===== src/rtl/reg_share_arbiter.sv =====
// Two-requester arbiter guarding one shared WIDTH-bit register.
// Round-robin on contention, bounded hold while the other side waits.
module reg_share_arbiter #(
  parameter int WIDTH    = 8,
  parameter int HOLD_MAX = 4
) (
  input  logic             CLK,
  input  logic             RST,
  input  logic [1:0]       REQ,
  input  logic [1:0]       WE,
  input  logic [WIDTH-1:0] D0,
  input  logic [WIDTH-1:0] D1,
  output logic [1:0]       GNT,
  output logic [WIDTH-1:0] Q,
  output logic             BUSY,
  output logic             OWNER,
  output logic             WR_STB
);

  localparam logic [3:0] CNT_TOP = 4'(HOLD_MAX - 1);

  typedef enum logic [1:0] {IDLE, GRANT0, GRANT1} state_t;

  state_t           state, state_nxt;
  logic             last, last_nxt;
  logic [3:0]       cnt, cnt_nxt;
  logic             wr_en;
  logic [WIDTH-1:0] wr_data;

  always_ff @(posedge CLK) begin
    if (RST) begin
      state  <= IDLE;
      last   <= 1'b1;
      cnt    <= '0;
      Q      <= '0;
      WR_STB <= 1'b0;
    end else begin
      state  <= state_nxt;
      last   <= last_nxt;
      cnt    <= cnt_nxt;
      WR_STB <= wr_en;
      if (wr_en) Q <= wr_data;
    end
  end

  always_comb begin
    state_nxt = state;
    case (state)
      IDLE: begin
        case (REQ)
          2'b01:   state_nxt = GRANT0;
          2'b10:   state_nxt = GRANT1;
          2'b11:   state_nxt = last ? GRANT0 : GRANT1;
          default: state_nxt = IDLE;
        endcase
      end
      // Release is tested first so it wins over hold expiry.
      GRANT0: begin
        if (!REQ[0])                   state_nxt = REQ[1] ? GRANT1 : IDLE;
        else if (cnt == CNT_TOP && REQ[1]) state_nxt = GRANT1;
      end
      GRANT1: begin
        if (!REQ[1])                   state_nxt = REQ[0] ? GRANT0 : IDLE;
        else if (cnt == CNT_TOP && REQ[0]) state_nxt = GRANT0;
      end
      default: state_nxt = IDLE;
    endcase
  end

  always_comb begin
    last_nxt = last;
    if (state_nxt != state && state_nxt == GRANT0) last_nxt = 1'b0;
    if (state_nxt != state && state_nxt == GRANT1) last_nxt = 1'b1;
  end

  // Saturating hold counter; a lone requester never expires.
  always_comb begin
    cnt_nxt = cnt;
    if (state_nxt != state || state_nxt == IDLE) cnt_nxt = '0;
    else if (cnt != CNT_TOP)                     cnt_nxt = cnt + 4'd1;
  end

  assign GNT   = {state == GRANT1, state == GRANT0};
  assign BUSY  = GNT[0] | GNT[1];
  assign OWNER = (state == GRANT1);

  // Write qualified by the pre-edge grant: a switching edge writes for the outgoing owner.
  assign wr_en   = (GNT[0] & WE[0]) | (GNT[1] & WE[1]);
  assign wr_data = GNT[1] ? D1 : D0;

endmodule


===== config.mk =====
export PLATFORM = asap7
export DESIGN_NAME = reg_share_arbiter
export DESIGN_NICKNAME = d
export VERILOG_FILES = /design/src/rtl/reg_share_arbiter.sv
export SDC_FILE = /design/constraint.sdc
export NUM_CORES = 1
export LEC_CHECK = 0
export ABC_AREA = 1
export BUFFER_PORTS_ARGS = -buffer_cell BUFx2_ASAP7_75t_R
export CAP_MARGIN = 40
export CORE_MARGIN = 1.5
export CORE_UTILIZATION = 29
export CORNER = TC
export CTS_CLUSTER_DIAMETER = 50
export CTS_CLUSTER_SIZE = 14
export DETAILED_ROUTE_END_ITERATION = 6
export PLACE_DENSITY_LB_ADDON = 0.15
export SETUP_SLACK_MARGIN = 30.0
export SYNTH_ARGS = -nofsm -noshare
export SYNTH_HDL_FRONTEND = slang
export SYNTH_SLANG_ARGS = --single-unit
export TNS_END_PERCENT = 100

===== constraint.sdc =====
# times in ps, capacitances in fF
create_clock -name CLK -period 325 [get_ports CLK]
set_input_delay 0 -clock CLK [delete_from_list [all_inputs] [get_ports CLK]]
set_output_delay 0 -clock CLK [all_outputs]
set_load 10 [all_outputs]

==> out/summary.txt <==
DP HPWL -> 266.2 µm
Switching Fraction -> 41.80%
Max IR drop VDD -> 1.391 mV
register bit count reported by yosys -> 16
Compound-Gate Fraction of Synth Area -> 25.84%
Synth Cell Area -> 15.57 µm²
Syn Area/Cell -> 0.1216 µm²
RSZ-0062 raised after global routing -> no
Worst Tran Pin Value -> 99.76 ps
pre-CTS setup slack -> 56.22 ps
detailed-route via count -> 1135
die area -> 106.6 µm²
Starting Density -> 30.43%
LEAKAGE -> 16.02 nW
num rows -> 26
DR WL/cell -> 1.460 µm
detailed router's first-iteration violation count -> 15
Switching Power -> 0.07718 mW
DRC -> 0
Clock power frac -> 19.1%
largest cells by area after synthesis -> DFFHQNx1 (30%), AOI21x1 (11%), NAND2x1 (9.0%)
I/O pin total -> 35
post-synthesis simple-gate area fraction -> 28.93%
fin crit period -> 269.3 ps
Critical Path End Type -> flop
Setup TNS -> 0 ps
critical path class -> reg2reg
overall routing resource usage -> 3.670%
# diodes -> 0
Core Footprint -> 51.18 µm²
Yosys top cell area share -> 29.96%
fmax -> 3713 MHz
largest family of logic cells by synthesized area -> simple AND/OR/NAND/NOR gates
Int Power -> 0.1074 mW
clk buf depth -> 2
Adder-Cell Fraction of Synth Area -> 0%
Pwr Total -> 0.1846 mW
Die H -> 10.33 µm
CTS tree -> built
fin area -> 19.35 µm²
via/cell ratio -> 5.279
CP max stage delay -> 87 ps
most common library cells after synthesis -> INVx1 (19), DFFHQNx1 (16), NAND2x1 (16)
Top FF cell, synth -> DFFHQNx1
largest net degree at the start of global routing -> 18
Crit path required time -> 359 ps
Hold Path Class -> in2reg
fin. max-slew vios -> 0
first drt pass iteration count -> 2
R2R depth -> 8
chip width -> 10.33 µm
number of port buffers -> 34
CTS resizes -> 0
cell family with most CP delay -> flip-flops
Syn Inst Count -> 128
ys async rst share -> 0%
Post-DRT Antenna Nets -> 0
Seq/Total Area, Yosys -> 29.96%
Seq pwr share -> 39.2%
worst skew pair latency -> 45 ps
final WL -> 314 µm
worst clock skew -> 2.677 ps
number of global-route vias before repair -> 1090
status -> completed
Comb power frac -> 41.8%
CP bufs+invs -> 3
CP Launch Type -> flop
Cell variety after synth -> 25
Fin. Hold Viols -> 0
clock sinks -> 16
Rel. slew slack -> 68.82%
crit-path cells -> INVx5 -> AND3x1 -> INVx2 -> OAI21x1 -> INVx2 -> NAND2x2 -> OAI21x1 -> NOR3x1
Root Buffer -> BUFx2
Max Fanout on Critical Path -> 11
total grt overflow -> 0
most frequent cell after synthesis -> INVx1
R2R setup slack -> 56 ps
Max Cap Viol -> 0
XOR/XNOR Fraction of Synth Area -> 1.030%
Worst path slowest cell -> DFFHQNx1
first-pass GRT wire length -> 509 µm
Syn Nets -> 150
Yosys top cell by area -> DFFHQNx1
final setup margin -> 55.70 ps
clk slew on worst S/H paths -> 31 ps
Final GP Congestion -> 0.4982
H-tree depth -> 1
critical path depth -> 8
layout overhead on the synthesized area -> 24.25%
Hold Path Stages -> 4
Num CTS Buffers -> 3
worst path arrival time -> 304 ps
final setup violation count -> 0
period utilization -> 82.86%
dpl cell area -> 18.87 µm²
power per cell area -> 9543 mW/mm²
Final nets -> 186
layout cell share with drive strength beyond 1 -> 41.10%
Yosys warning total -> 1
==> what timing repair did <==
action,CTS,global route
endpoints found under the hold margin,1,0
hold buffers,2,0
setup buffers,0,0
==> registers in the layout (all words and copies together) (netlist names) <==
register,cells
Q,8
last,1
WR_STB,1
cnt,4
state,2
==> worst register-to-register path: cells and delay by family (launching register included) <==
kind,cells,stage delay (ps)
and+or+nand+nor,3,71
DFF,1,87
buffers and inverters,3,55
AOI/OAI and AO/OA,2,47
==> power by group through the flow <==
stage | Clock (mW) | Combinational [mW] | Sequential, mW
after CTS | 0.0362 | 0.0781 | 0.0724
after floorplan | 0 | 0.0681 | 0.0734
final | 0.0352 | 0.0771 | 0.0723
after detailed placement | 0 | 0.0775 | 0.0750
after global routing | 0.0375 | 0.0808 | 0.0727
after global placement | 0 | 0.0775 | 0.0749
==> cells in the final DEF, fill, tap and decap left out, types with 2 or more instances in the layout <==
cell type  count
BUFx3          2
AND3x1        10
NAND3x1        2
OAI21x1        8
AND2x2         4
DFFHQNx1      16
BUFx2         39
NAND2x1       16
INVx3          2
NOR2x2         3
OA211x2        8
NOR3x1         5
AOI21x1       15
INVx2          3
AO21x1         2
NOR2x1         2
INVx1         19
==> area by class of cell <==
class / count / area, µm²
flip-flops and latches: 16 / 4.666
inverters: 26 / 1.341
repair buffers: 38 / 2.799
fillers: 287 / 31.83
well taps: 52 / 1.516
multi-input cells: 79 / 8.690
clock buffers: 4 / 0.3353
==> per-layer routing <==
layer | GRT usage, % | up-vias | wire length, µm
M7 | 0 | - | 0
M6 | 0 | 0 | 0
M5 | 1.231 | 0 | 19
M4 | 1.637 | 20 | 24
M3 | 7.078 | 54 | 140
M2 | 7.846 | 580 | 129
M1 | - | 481 | -
==> path summary, 6_finish.rpt <==
| check | start | to |
|---|---|---|
| min reg2reg | last | last |
| min | REQ[0] | state[0] |
| max reg2reg | state[1] | cnt[1] |
| max | state[1] | cnt[1] |
==> per-stage QoR <==
stage / hold slack (ps) / util [%] / std cells
after floorplan: 2.825 / - / 128
after global placement: 26.82 / 36.87 / 209
after detailed placement: 26.76 / 36.87 / 209
after CTS: 0.8562 / 37.81 / 215
after global routing: 1.590 / 37.81 / 215
final: 0.7870 / 37.81 / 215
==> cells by family (layout without fill, tap and decap cells) <==
group                     Yosys count  in the layout
DFF                                16             16
buffers and inverters              33             68
xor gates and xnor gates            1              1
and+or+nand+nor                    43             43
AOI/OAI and AO/OA                  35             35
No activity file was read; power rests on OpenSTA's default activity.
